This run uses the IHP SG13G2 PDK with a modified .lib file. The gates' delay, capacitance and power values were changed, so the results differ from those of the original IHP SG13G2. The other PDK files (.lef, .gds, wire RC) are unchanged.

### src/rtl/deserializer.sv
// Word-to-frame deserializer: gathers N WIDTH-bit words (word 0 flagged by I_sof) into one
// parallel frame with valid/ready output. Define DESERIALIZER_ERR_EN for err/err_cnt ports.
module deserializer_slot #(
  parameter int WIDTH = 16
) (
  input  logic             clk,
  input  logic             rst,
  input  logic             ld,
  input  logic [WIDTH-1:0] d,
  output logic [WIDTH-1:0] q
);
  always_ff @(posedge clk) begin
    if (rst)     q <= '0;
    else if (ld) q <= d;
  end
endmodule

module deserializer #(
  parameter int WIDTH = 16,
  parameter int N     = 4
) (
  input  logic                      clk,
  input  logic                      rst,
  input  logic [WIDTH-1:0]          I,
  input  logic                      I_valid,
  input  logic                      I_sof,
  output logic                      I_ready,
`ifdef DESERIALIZER_ERR_EN
  output logic                      err,
  output logic [7:0]                err_cnt,
`endif
  output logic [N-1:0][WIDTH-1:0]   O,
  output logic                      O_valid,
  input  logic                      O_ready
);
  localparam int IW = (N > 2) ? $clog2(N) : 1;

  typedef enum logic {SYNC, COLLECT} state_t;

  state_t                   state;
  logic [IW-1:0]            idx;
  logic [N-2:0][WIDTH-1:0]  slots;
  logic [N-2:0]             slot_ld;
  logic                     last, stall, beat;

  assign last    = (state == COLLECT) && (idx == IW'(N-1));
  // Only the completing word waits on the output register; earlier words never stall.
  assign stall   = last && O_valid && !O_ready;
  assign I_ready = !rst && !stall;
  assign beat    = I_valid && I_ready;

  // Slot 0 takes every sof word (also restarts a broken frame); slot k takes word k.
  for (genvar k = 0; k < N-1; k++) begin : g_slot
    if (k == 0) begin : g_first
      assign slot_ld[k] = beat && I_sof;
    end else begin : g_rest
      assign slot_ld[k] = beat && !I_sof && (state == COLLECT) && (idx == IW'(k));
    end
    deserializer_slot #(.WIDTH(WIDTH)) u_slot (
      .clk (clk),
      .rst (rst),
      .ld  (slot_ld[k]),
      .d   (I),
      .q   (slots[k])
    );
  end

  always_ff @(posedge clk) begin
    if (rst) begin
      state   <= SYNC;
      idx     <= '0;
      O       <= '0;
      O_valid <= 1'b0;
    end else begin
      if (O_valid && O_ready) O_valid <= 1'b0;
      if (beat) begin
        if (I_sof) begin
          state <= COLLECT;
          idx   <= IW'(1);
        end else if (state == COLLECT) begin
          if (idx == '0) begin
            state <= SYNC;
          end else if (last) begin
            // Completion overrides the take above, so a drained register reloads bubble-free.
            O       <= {I, slots};
            O_valid <= 1'b1;
            idx     <= '0;
          end else begin
            idx <= idx + IW'(1);
          end
        end
      end
    end
  end

`ifdef DESERIALIZER_ERR_EN
  logic align_err;

  // Misplaced sof, or a headless word right after a completed frame.
  assign align_err = beat && (state == COLLECT) && (I_sof ? (idx != '0) : (idx == '0));

  always_ff @(posedge clk) begin
    if (rst) begin
      err     <= 1'b0;
      err_cnt <= 8'd0;
    end else begin
      err <= align_err;
      if (align_err && err_cnt != 8'hFF) err_cnt <= err_cnt + 8'd1;
    end
  end
`endif
endmodule

### config.mk
export PLATFORM = ihp-sg13g2
export DESIGN_NAME = deserializer
export DESIGN_NICKNAME = d
export VERILOG_FILES = /design/src/rtl/deserializer.sv
export SDC_FILE = /design/constraint.sdc
export NUM_CORES = 1
export LEC_CHECK = 0
export BUFFER_PORTS_ARGS = -buffer_cell sg13g2_buf_2
export CORE_ASPECT_RATIO = 0.75
export CORE_UTILIZATION = 45
export DETAILED_ROUTE_END_ITERATION = 10
export LIB_FILES = /design/modified/sg13g2_stdcell_typ_1p20V_25C.lib
export PLACE_DENSITY = 0.64
export SYNTH_ARGS = -nofsm -noshare
export SYNTH_HDL_FRONTEND = slang
export SYNTH_SLANG_ARGS = --single-unit
### constraint.sdc
create_clock -name clk -period 1.2 [get_ports clk]
set_input_delay 0.3 -clock clk [delete_from_list [all_inputs] [get_ports clk]]
set_output_delay 0.3 -clock clk [all_outputs]
set_load 0.05 [all_outputs]
### ihp-sg13g2_excerpts/config.mk
# Excerpt of ihp-sg13g2/config.mk
# The design's config.mk overrides what is set with ?=.
export DONT_USE_CELLS += \
sg13g2_lgcp_1 \
sg13g2_sighold \
sg13g2_slgcp_1 \
sg13g2_dfrbp_2
export CORE_MARGIN ?= 17.5
export PLACE_DENSITY ?= 0.65
export MIN_ROUTING_LAYER    ?= Metal2
export MAX_ROUTING_LAYER    ?= Metal5
### ihp-sg13g2_excerpts/tech.lef
# Excerpt of ihp-sg13g2/lef/sg13g2_tech.lef
LAYER Metal1
  TYPE ROUTING ;
  DIRECTION HORIZONTAL ;
  PITCH 0.42 ;
  WIDTH 0.16 ;
END Metal1
LAYER Metal2
  TYPE ROUTING ;
  DIRECTION VERTICAL ;
  PITCH 0.48 ;
  WIDTH 0.20 ;
END Metal2
LAYER Metal3
  TYPE ROUTING ;
  DIRECTION HORIZONTAL ;
  PITCH 0.42 ;
  WIDTH 0.20 ;
END Metal3
LAYER Metal4
  TYPE ROUTING ;
  DIRECTION VERTICAL ;
  PITCH 0.48 ;
  WIDTH 0.20 ;
END Metal4
LAYER Metal5
  TYPE ROUTING ;
  DIRECTION HORIZONTAL ;
  PITCH 0.42 ;
  WIDTH 0.20 ;
END Metal5
# Excerpt of ihp-sg13g2/lef/sg13g2_stdcell.lef
SITE CoreSite
  CLASS CORE ;
  SIZE 0.48 BY 3.78 ;
END CoreSite
### ihp-sg13g2_excerpts/setRC.tcl
# Excerpt of ihp-sg13g2/setRC.tcl
# kohm/um and pF/um, for estimates until the routed wires are extracted.
set_layer_rc -layer Metal2 -resistance 2.53519E-03 -capacitance 1.69121E-04
set_layer_rc -layer Metal3 -resistance 1.54329E-03 -capacitance 1.82832E-04
set_layer_rc -layer Metal4 -resistance 6.31424E-04 -capacitance 1.66454E-04
set_layer_rc -layer Metal5 -resistance 6.84051E-04 -capacitance 8.57431E-05
set_wire_rc -signal -resistance 2.07259E-03 -capacitance 1.73072E-04
set_wire_rc -clock -resistance 2.48603E-03 -capacitance 1.44812E-04
### ihp-sg13g2_excerpts/modified/cells.lib
/* modified .lib: these are not the original PDK's values */
/* An excerpt, not the whole library; the values are the modified ones that the flow read. Cells:
   for some kinds of gate, the type with the most total area after synthesis. It also covers part of
   the worst setup path after layout. Delay tables are given for some arcs of that path, cut to the
   rows and columns near its slews and loads. The other tables are samples, cut to their first index
   points. Everything else is left out. */
/* /design/modified/sg13g2_stdcell_typ_1p20V_25C.lib (modified) */
library (sg13g2_stdcell_typ_1p20V_25C) {
  delay_model : table_lookup;
  capacitive_load_unit (1,pf);
  leakage_power_unit : "1pW";
  time_unit : "1ns";
  voltage_unit : "1V";
  nom_voltage : 1.2;
  power_lut_template (POWER_7x7ds1) {
    variable_1 : input_transition_time;
    variable_2 : total_output_net_capacitance;
  }
  lu_table_template (TIMING_DELAY_7x7ds1) {
    variable_1 : input_net_transition;
    variable_2 : total_output_net_capacitance;
  }
  power_lut_template (passive_POWER_7x1ds1) {
    variable_1 : input_transition_time;
  }
  cell (sg13g2_a21oi_1) {
    area : 9.072;
    cell_leakage_power : 100.74;
    pin (Y) {
      direction : "output";
      function : "!((A1*A2)+B1)";
      timing () {
        related_pin : "A1";
        timing_sense : negative_unate;
        timing_type : combinational;
        cell_rise (TIMING_DELAY_7x7ds1) {
          index_1 ("0.0186, 0.0966, 0.174");
          index_2 ("0.001, 0.0234");
          values ( \
            "0.0309607, 0.117944", \
            "0.0479475, 0.139367", \
            "0.0572462, 0.157378" \
          );
        }
      }
    }
    pin (A1) {
      direction : "input";
      capacitance : 0.00280295;
    }
    pin (A2) {
      direction : "input";
      capacitance : 0.00283603;
    }
    pin (B1) {
      direction : "input";
      capacitance : 0.00267681;
    }
  }
  cell (sg13g2_and2_1) {
    area : 9.072;
    cell_leakage_power : 158.251;
    pin (X) {
      direction : "output";
      function : "(A*B)";
      timing () {
        related_pin : "A";
        timing_sense : positive_unate;
        timing_type : combinational;
        cell_rise (TIMING_DELAY_7x7ds1) {
          index_1 ("0.0186, 0.0966");
          index_2 ("0.001, 0.0234");
          values ( \
            "0.0662975, 0.135082", \
            "0.0984872, 0.168245" \
          );
        }
      }
    }
    pin (A) {
      direction : "input";
      capacitance : 0.00254256;
    }
    pin (B) {
      direction : "input";
      capacitance : 0.00253612;
    }
  }
  cell (sg13g2_buf_4) {
    area : 14.5152;
    pin (X) {
      direction : "output";
      function : "A";
      timing () {
        related_pin : "A";
        timing_sense : positive_unate;
        timing_type : combinational;
        cell_rise (TIMING_DELAY_7x7ds1) {
          index_1 ("0.0186, 0.0966, 0.174");
          index_2 ("0.001, 0.0936");
          values ( \
            "0.0644851, 0.13329", \
            "0.102431, 0.172312", \
            "0.129283, 0.201414" \
          );
        }
      }
    }
    pin (A) {
      direction : "input";
      capacitance : 0.00285066;
    }
  }
  cell (sg13g2_buf_8) {
    area : 23.5872;
    cell_leakage_power : 775.813;
    pin (X) {
      direction : "output";
      function : "A";
    }
    pin (A) {
      direction : "input";
      capacitance : 0.00659565;
    }
  }
  cell (sg13g2_dfrbpq_1) {
    area : 48.9888;
    cell_leakage_power : 770.879;
    pin (Q) {
      direction : "output";
      function : "IQ";
    }
    pin (CLK) {
      direction : "input";
      capacitance : 0.00304665;
      internal_power () {
        rise_power (passive_POWER_7x1ds1) {
          index_1 ("0.0186, 0.0966");
          values ( \
            "0.00607574, 0.00586328" \
          );
        }
      }
    }
    pin (D) {
      direction : "input";
      capacitance : 0.00156158;
    }
    pin (RESET_B) {
      direction : "input";
      capacitance : 0.00559533;
    }
    ff (IQ,IQN) {
      clear : "RESET_B'";
      clocked_on : "CLK";
      next_state : "D";
    }
  }
  cell (sg13g2_dfrbpq_2) {
    area : 50.8032;
    pin (Q) {
      direction : "output";
      function : "IQ";
      timing () {
        related_pin : "CLK";
        timing_sense : non_unate;
        timing_type : rising_edge;
        cell_fall (TIMING_DELAY_7x7ds1) {
          index_1 ("0.0186, 0.0966");
          index_2 ("0.001, 0.0468");
          values ( \
            "0.156788, 0.215419", \
            "0.192111, 0.250674" \
          );
        }
      }
    }
    pin (CLK) {
      direction : "input";
      capacitance : 0.00305697;
    }
    pin (D) {
      direction : "input";
      capacitance : 0.00156561;
    }
    pin (RESET_B) {
      direction : "input";
      capacitance : 0.00564379;
    }
    ff (IQ,IQN) {
      clear : "RESET_B'";
      clocked_on : "CLK";
      next_state : "D";
    }
  }
  cell (sg13g2_inv_1) {
    area : 5.4432;
    cell_leakage_power : 68.6735;
    pin (Y) {
      direction : "output";
      function : "!(A)";
      timing () {
        related_pin : "A";
        timing_sense : negative_unate;
        timing_type : combinational;
        cell_rise (TIMING_DELAY_7x7ds1) {
          index_1 ("0.0186, 0.0966, 0.174");
          index_2 ("0.001, 0.0234");
          values ( \
            "0.0220042, 0.0908397", \
            "0.0426217, 0.136296", \
            "0.0529215, 0.172302" \
          );
        }
      }
    }
    pin (A) {
      direction : "input";
      capacitance : 0.00240866;
    }
  }
  cell (sg13g2_mux2_1) {
    area : 18.144;
    cell_leakage_power : 243.876;
    pin (X) {
      direction : "output";
      function : "(!S*A0)+(S*A1)";
      timing () {
        related_pin : "A0";
        timing_sense : positive_unate;
        timing_type : combinational;
        cell_rise (TIMING_DELAY_7x7ds1) {
          index_1 ("0.0186, 0.0966, 0.174");
          index_2 ("0.001, 0.0234");
          values ( \
            "0.0474351, 0.0898365", \
            "0.068758, 0.111359", \
            "0.083268, 0.126405" \
          );
        }
      }
      internal_power () {
        related_pin : "S";
        rise_power (POWER_7x7ds1) {
          index_1 ("0.0186, 0.0966, 0.174");
          index_2 ("0.001, 0.0234, 0.039");
          values ( \
            "0.00490146, 0.00510698, 0.00512183", \
            "0.00485213, 0.00504723, 0.00507877", \
            "0.00483528, 0.00499215, 0.00502542" \
          );
        }
      }
    }
    pin (A0) {
      direction : "input";
      capacitance : 0.00289177;
    }
    pin (A1) {
      direction : "input";
      capacitance : 0.00299999;
    }
    pin (S) {
      direction : "input";
      capacitance : 0.00525232;
    }
  }
  cell (sg13g2_nand2_2) {
    area : 10.8864;
    pin (Y) {
      direction : "output";
      function : "!(A*B)";
      timing () {
        related_pin : "A";
        timing_sense : negative_unate;
        timing_type : combinational;
        cell_rise (TIMING_DELAY_7x7ds1) {
          index_1 ("0.0186, 0.0966");
          index_2 ("0.001, 0.0468");
          values ( \
            "0.0188092, 0.0797577", \
            "0.0358541, 0.119004" \
          );
        }
      }
    }
    pin (A) {
      direction : "input";
      capacitance : 0.00520021;
    }
    pin (B) {
      direction : "input";
      capacitance : 0.00531321;
    }
  }
  cell (sg13g2_nand4_1) {
    area : 10.8864;
    cell_leakage_power : 145.599;
    pin (Y) {
      direction : "output";
      function : "!(A*B*C*D)";
    }
    pin (A) {
      direction : "input";
      capacitance : 0.00267006;
    }
    pin (B) {
      direction : "input";
      capacitance : 0.00279962;
    }
    pin (C) {
      direction : "input";
      capacitance : 0.00281704;
    }
    pin (D) {
      direction : "input";
      capacitance : 0.00278939;
    }
  }
  cell (sg13g2_nor2_1) {
    area : 7.2576;
    pin (Y) {
      direction : "output";
      function : "!(A+B)";
      timing () {
        related_pin : "A";
        timing_sense : negative_unate;
        timing_type : combinational;
        cell_fall (TIMING_DELAY_7x7ds1) {
          index_1 ("0.0186, 0.0966, 0.174");
          index_2 ("0.001, 0.0234, 0.039");
          values ( \
            "0.0178544, 0.0544282, 0.0789925", \
            "0.0365201, 0.0875054, 0.113901", \
            "0.0472242, 0.112638, 0.143456" \
          );
        }
      }
      timing () {
        related_pin : "B";
        timing_sense : negative_unate;
        timing_type : combinational;
        cell_rise (TIMING_DELAY_7x7ds1) {
          index_1 ("0.0186, 0.0966, 0.174");
          index_2 ("0.001, 0.0234");
          values ( \
            "0.025165, 0.119198", \
            "0.041406, 0.144263", \
            "0.0501787, 0.167879" \
          );
        }
      }
    }
    pin (A) {
      direction : "input";
      capacitance : 0.00310149;
    }
    pin (B) {
      direction : "input";
      capacitance : 0.00297744;
    }
  }
  cell (sg13g2_nor2b_1) {
    area : 9.072;
    cell_leakage_power : 155.007;
    pin (Y) {
      direction : "output";
      function : "!(A+!B_N)";
      internal_power () {
        related_pin : "B_N";
        rise_power (POWER_7x7ds1) {
          index_1 ("0.0186, 0.0966");
          index_2 ("0.001, 0.0234, 0.039");
          values ( \
            "0.0033617, 0.00349056, 0.00348136", \
            "0.00328494, 0.00344988, 0.00352206" \
          );
        }
      }
    }
    pin (A) {
      direction : "input";
      capacitance : 0.00298195;
    }
    pin (B_N) {
      direction : "input";
      capacitance : 0.00231125;
    }
  }
  cell (sg13g2_o21ai_1) {
    area : 9.072;
    cell_leakage_power : 103.845;
    pin (Y) {
      direction : "output";
      function : "!((A1+A2)*B1)";
      timing () {
        related_pin : "A1";
        timing_sense : negative_unate;
        timing_type : combinational;
        cell_rise (TIMING_DELAY_7x7ds1) {
          index_1 ("0.0186, 0.0966");
          index_2 ("0.001, 0.0234");
          values ( \
            "0.0501311, 0.16772", \
            "0.0715112, 0.192024" \
          );
        }
      }
    }
    pin (A1) {
      direction : "input";
      capacitance : 0.0030344;
    }
    pin (A2) {
      direction : "input";
      capacitance : 0.00300654;
    }
    pin (B1) {
      direction : "input";
      capacitance : 0.00288867;
    }
  }
  cell (sg13g2_or4_1) {
    area : 14.5152;
    cell_leakage_power : 204.78;
    pin (X) {
      direction : "output";
      function : "(A+B+C+D)";
      timing () {
        related_pin : "A";
        timing_sense : positive_unate;
        timing_type : combinational;
        cell_rise (TIMING_DELAY_7x7ds1) {
          index_1 ("0.0186, 0.0966");
          index_2 ("0.001, 0.0234");
          values ( \
            "0.06755, 0.137191", \
            "0.11063, 0.180118" \
          );
        }
      }
    }
    pin (A) {
      direction : "input";
      capacitance : 0.00207028;
    }
    pin (B) {
      direction : "input";
      capacitance : 0.00199772;
    }
    pin (C) {
      direction : "input";
      capacitance : 0.00197151;
    }
    pin (D) {
      direction : "input";
      capacitance : 0.00190583;
    }
  }
  cell (sg13g2_tiehi) {
    area : 7.2576;
    cell_leakage_power : 98.7124;
    pin (L_HI) {
      direction : "output";
      function : "1";
    }
  }
}
The following results are with the modified .lib, not the original.
* Cells and area after synthesis, for the excerpt's cell types
Cells by type:
- dfrbpq_1 | number 116, area of all instances 5682.7 um^2
- mux2_1 | number 96, area of all instances 1741.8 um^2
- nor2b_1 | number 129, area of all instances 1170.3 um^2
- nand4_1 | number 32, area of all instances 348.4 um^2
- buf_8 | number 9, area of all instances 212.3 um^2
- buf_4 | number 8, area of all instances 116.1 um^2
- a21oi_1 | number 4, area of all instances 36.3 um^2
- nand2_2 | number 2, area of all instances 21.8 um^2
- and2_1 | number 2, area of all instances 18.1 um^2
- o21ai_1 | number 2, area of all instances 18.1 um^2
- inv_1 | number 3, area of all instances 16.3 um^2
- nor2_1 | number 2, area of all instances 14.5 um^2
- or4_1 | number 1, area of all instances 14.5 um^2
- tiehi | number 1, area of all instances 7.3 um^2
- other types (12) | number 93, area of all instances 880.0 um^2
- total | number 500, area of all instances 10298.5 um^2

* Slew, load and delay along the final worst setup path
Extracted parasitics: loads include the wires, and delays are computed at the effective capacitance, not at the whole load.
Launch: path type register to output, clock arrival at the launching flip-flop 0.2907 ns
Arcs:
- dfrbpq_2 | arc CLK->Q, transitions rise->fall, wire delay to the input 0.0000 ns, input slew 0.0202 ns, fanout 8, load capacitance 0.0423 pF, arc delay 0.2100 ns, output arrival 0.5006 ns
- nand2_2 | arc A->Y, transitions fall->rise, wire delay to the input 0.0004 ns, input slew 0.0728 ns, fanout 4, load capacitance 0.0146 pF, arc delay 0.0532 ns, output arrival 0.5542 ns
- nor2_1 | arc A->Y, transitions rise->fall, wire delay to the input 0.0001 ns, input slew 0.0452 ns, fanout 1, load capacitance 0.0033 pF, arc delay 0.0285 ns, output arrival 0.5829 ns
- nor2_1 | arc B->Y, transitions fall->rise, wire delay to the input 0.0000 ns, input slew 0.0185 ns, fanout 1, load capacitance 0.0121 pF, arc delay 0.0717 ns, output arrival 0.6546 ns
- buf_4 | arc A->X, transitions rise->rise, wire delay to the input 0.0003 ns, input slew 0.0833 ns, fanout 1, load capacitance 0.0548 pF, arc delay 0.1358 ns, output arrival 0.7907 ns
At the end point: arrival time 0.7919 ns, required time 0.9000 ns, path slack 0.1081 ns

The following results are with the modified .lib, not the original.
==> flow_summary.json <==
{
  "taps": 0,
  "synth_area_per_cell_sq_um": 20.6,
  "fmax_ghz": 0.916,
  "path_class": "reg2out",
  "drtIter0Drc": 260,
  "worst_slack_ns": 0.108,
  "cts_sinks": 116,
  "dp_slack_ns": 0.0502,
  "cpPeakStageDelay_ns": 0.21,
  "path_clk_slew_ns": 0.02,
  "grt_max_degree": 17,
  "finalMaxSlewViolations": 0,
  "period_share": 0.910,
  "cap_violations": 0,
  "crit_top_cell": "nor2_1",
  "dp_hpwl_um": 15500,
  "cpLargestDelayFamily": "flip-flops",
  "grt_pass1_vias": 4545,
  "area_delta_synth_final_pct": 31.5,
  "cts_tree": "done",
  "cts_hold_buf": 0,
  "clk_root_buffer_cell": "buf_8",
  "clock_skew_ns": 0.00468,
  "grt_pass1_wl_um": 31600,
  "drive_gt1_frac": 0.217,
  "antenna_left": 0,
  "die_x_um": 210,
  "die_h_um": 166,
  "antenna_found_initial": 0,
  "io_pins": 87,
  "initial_utilization": 0.460,
  "die_area_sq_um": 34800,
  "drv_fanout": 1,
  "antennaDiodeCount": 0,
  "grt_overflow": 0,
  "cts_buffers": 49,
  "holdCritPathClass": "in2reg",
  "fill_cells": 1149,
  "vias": 4165,
  "start_kind": "flop",
  "setup_tns_ns": 0,
  "violations": "max-fanout violations",
  "seqCellArea_sq_um": 5690,
  "cp_slowest_cell": "dfrbpq_2",
  "synth_seq_cells": 116,
  "wl_metal2_um": 10300,
  "whs_ns": 0.164,
  "drt-total-wl_um": 20300,
  "crit_buf_inv": 1,
  "finalPower_mw": 7.34,
  "crit_arrival_ns": 0.79,
  "leakage_nw": 1020,
  "placed_area_sq_um": 11800,
  "clockBufferDepth": 3,
  "clk-insertion-delay-late_ns": 0.29,
  "worstPathRequired_ns": 0.90,
  "cp_max_fo": 8,
  "cp_cell_sequence": "nand2_2 > nor2_1 > nor2_1 > buf_4",
  "tightest_slew_ns": 0.183,
  "finalInstanceArea_sq_um": 13500,
  "syn_inst": 500,
  "viasPerCell": 5.29,
  "io_buffers": 86,
  "core_area_sq_um": 22400,
  "post_drt_wl_per_cell_um": 25.7,
  "cp-end-kind": "output pin",
  "netlist_area_sq_um": 10300,
  "row_count": 34,
  "seq_area_frac_synth": 0.552,
  "globalplace.congestion": 0.508,
  "period_minus_slack_ns": 1.09,
  "grt_use_total": 0.0793,
  "multi_input_comb_area_sq_um": 3980,
  "yosys_warnings": 1,
  "nNetsFinal": 799,
  "vdd_ir_drop_max_uv": 4350,
  "max_slew_margin": 0.927,
  "status": "complete, but fails checks",
  "rsz0062_at_grt": "false",
  "dr.pass1.iters": 4,
  "power_density_nw_per_um2": 542,
  "finalSetupViolCount": 0,
  "drc": 0,
  "hold_viol": 0,
  "metal4RoutedLength_um": 475,
  "yosysUniqueCellTypes": 26,
  "htree_levels": 5,
  "metal3WireLength_um": 9510
}
-- routing by layer --
| metal | part of all wire | global-route usage | up-vias |
|---|---|---|---|
| Metal1 | - | - | 2261 |
| Metal2 | 0.51 | 0.188 | 1818 |
| Metal3 | 0.47 | 0.133 | 86 |
| Metal4 | 0.023 | 0.00127 | 0 |
| Metal5 | 0 | 0 | - |
-- stage by stage --
step | utilization | std cells
detailed placement | 0.529 | 725
global placement | 0.529 | 725
CTS | 0.604 | 786
floorplan | - | 615
finish | 0.605 | 788
global route | 0.605 | 788
-- placed cells by master (no fill, tap or decap) --
master / instances
dfrbpq_2: 3
buf_2: 100
nor4_2: 2
nor2b_1: 129
nand2_2: 3
or3_1: 1
nand3_1: 32
buf_1: 57
a21o_1: 2
nand4_1: 32
nand2b_1: 4
a21oi_1: 4
nand3b_1: 2
mux2_1: 96
nor3_1: 2
o21ai_1: 2
nand2_1: 17
or4_1: 1
buf_16: 16
nand2b_2: 1
tiehi: 116
buf_4: 13
buf_8: 33
and2_1: 2
inv_1: 3
nor2_1: 2
dfrbpq_1: 113
-- repair_timing --
action,4_1_cts,5_1_grt
endpoints found under the setup margin,1,1
setup buffers,0,2
pin swaps,1,1
gates resized for setup,3,2
-- Yosys cell counts, drive strengths merged --
| cell type | number | area (sq um) |
|---|---|---|
| a21o | 2 | 25.4 |
| a21oi | 4 | 36.3 |
| and2 | 2 | 18.1 |
| buf | 46 | 611 |
| dfrbpq | 116 | 5680 |
| inv | 3 | 16.3 |
| mux2 | 96 | 1740 |
| nand2 | 20 | 152 |
| nand2b | 5 | 50.8 |
| nand3 | 32 | 290 |
| nand3b | 2 | 25.4 |
| nand4 | 32 | 348 |
| nor2 | 2 | 14.5 |
| nor2b | 129 | 1170 |
| nor3 | 2 | 18.1 |
| nor4 | 2 | 43.5 |
| o21ai | 2 | 18.1 |
| or3 | 1 | 12.7 |
| or4 | 1 | 14.5 |
| tiehi | 1 | 7.26 |
-- cell type report --
class,instances,share of cell area
Clock buffer,61,0.124
Inverter,3,0.00121
Multi-Input combinational cell,334,0.294
Sequential cell,116,0.420
Tie cell,116,0.0622
Timing Repair Buffer,158,0.0986
-- registers in the layout, indices dropped and copies added (netlist names) --
signal,count
g_slot.u_slot.q,48
O,64
idx,2
state,1
O_valid,1
-- worst register-to-register path, stage delays in order (launching register included) --
cell	delay [ns]
dfrbpq_2	0.17
buf_1	0.12
nand3b_1	0.14
nor3_1	0.11
buf_2	0.16
buf_2	0.15
mux2_1	0.11
-- report_power, final --
group | internal (mW) | switching [mW]
Combinational | 0.0684 | 0.198
Clock | 2.70 | 1.44
Sequential | 2.92 | 0.00926
Total | 5.69 | 1.65
-- cell families (layout without fill, tap and decap cells) --
logic type / after synthesis / count (layout) / synth area share
compound gates: 8 / 8 / 0.00775
buf+inv: 49 / 222 / 0.0610
flops: 116 / 116 / 0.552
mux: 96 / 96 / 0.169
other cells: 1 / 116 / 0.000705
simple gates: 230 / 230 / 0.210
-- worst paths after layout --
check | from | end | slack, ns | cells past startpoint
worst max-delay path | idx[1] | I_ready | 0.11 | 4
worst min-delay path | I[15] | g_slot[2].u_slot.q[15] | 0.16 | 2
worst max register to register | idx[0] | g_slot[2].u_slot.q[10] | 0.13 | 6
worst min register to register | g_slot[1].u_slot.q[13] | g_slot[1].u_slot.q[13] | 0.30 | 2
(Power assumes the default switching activity.)
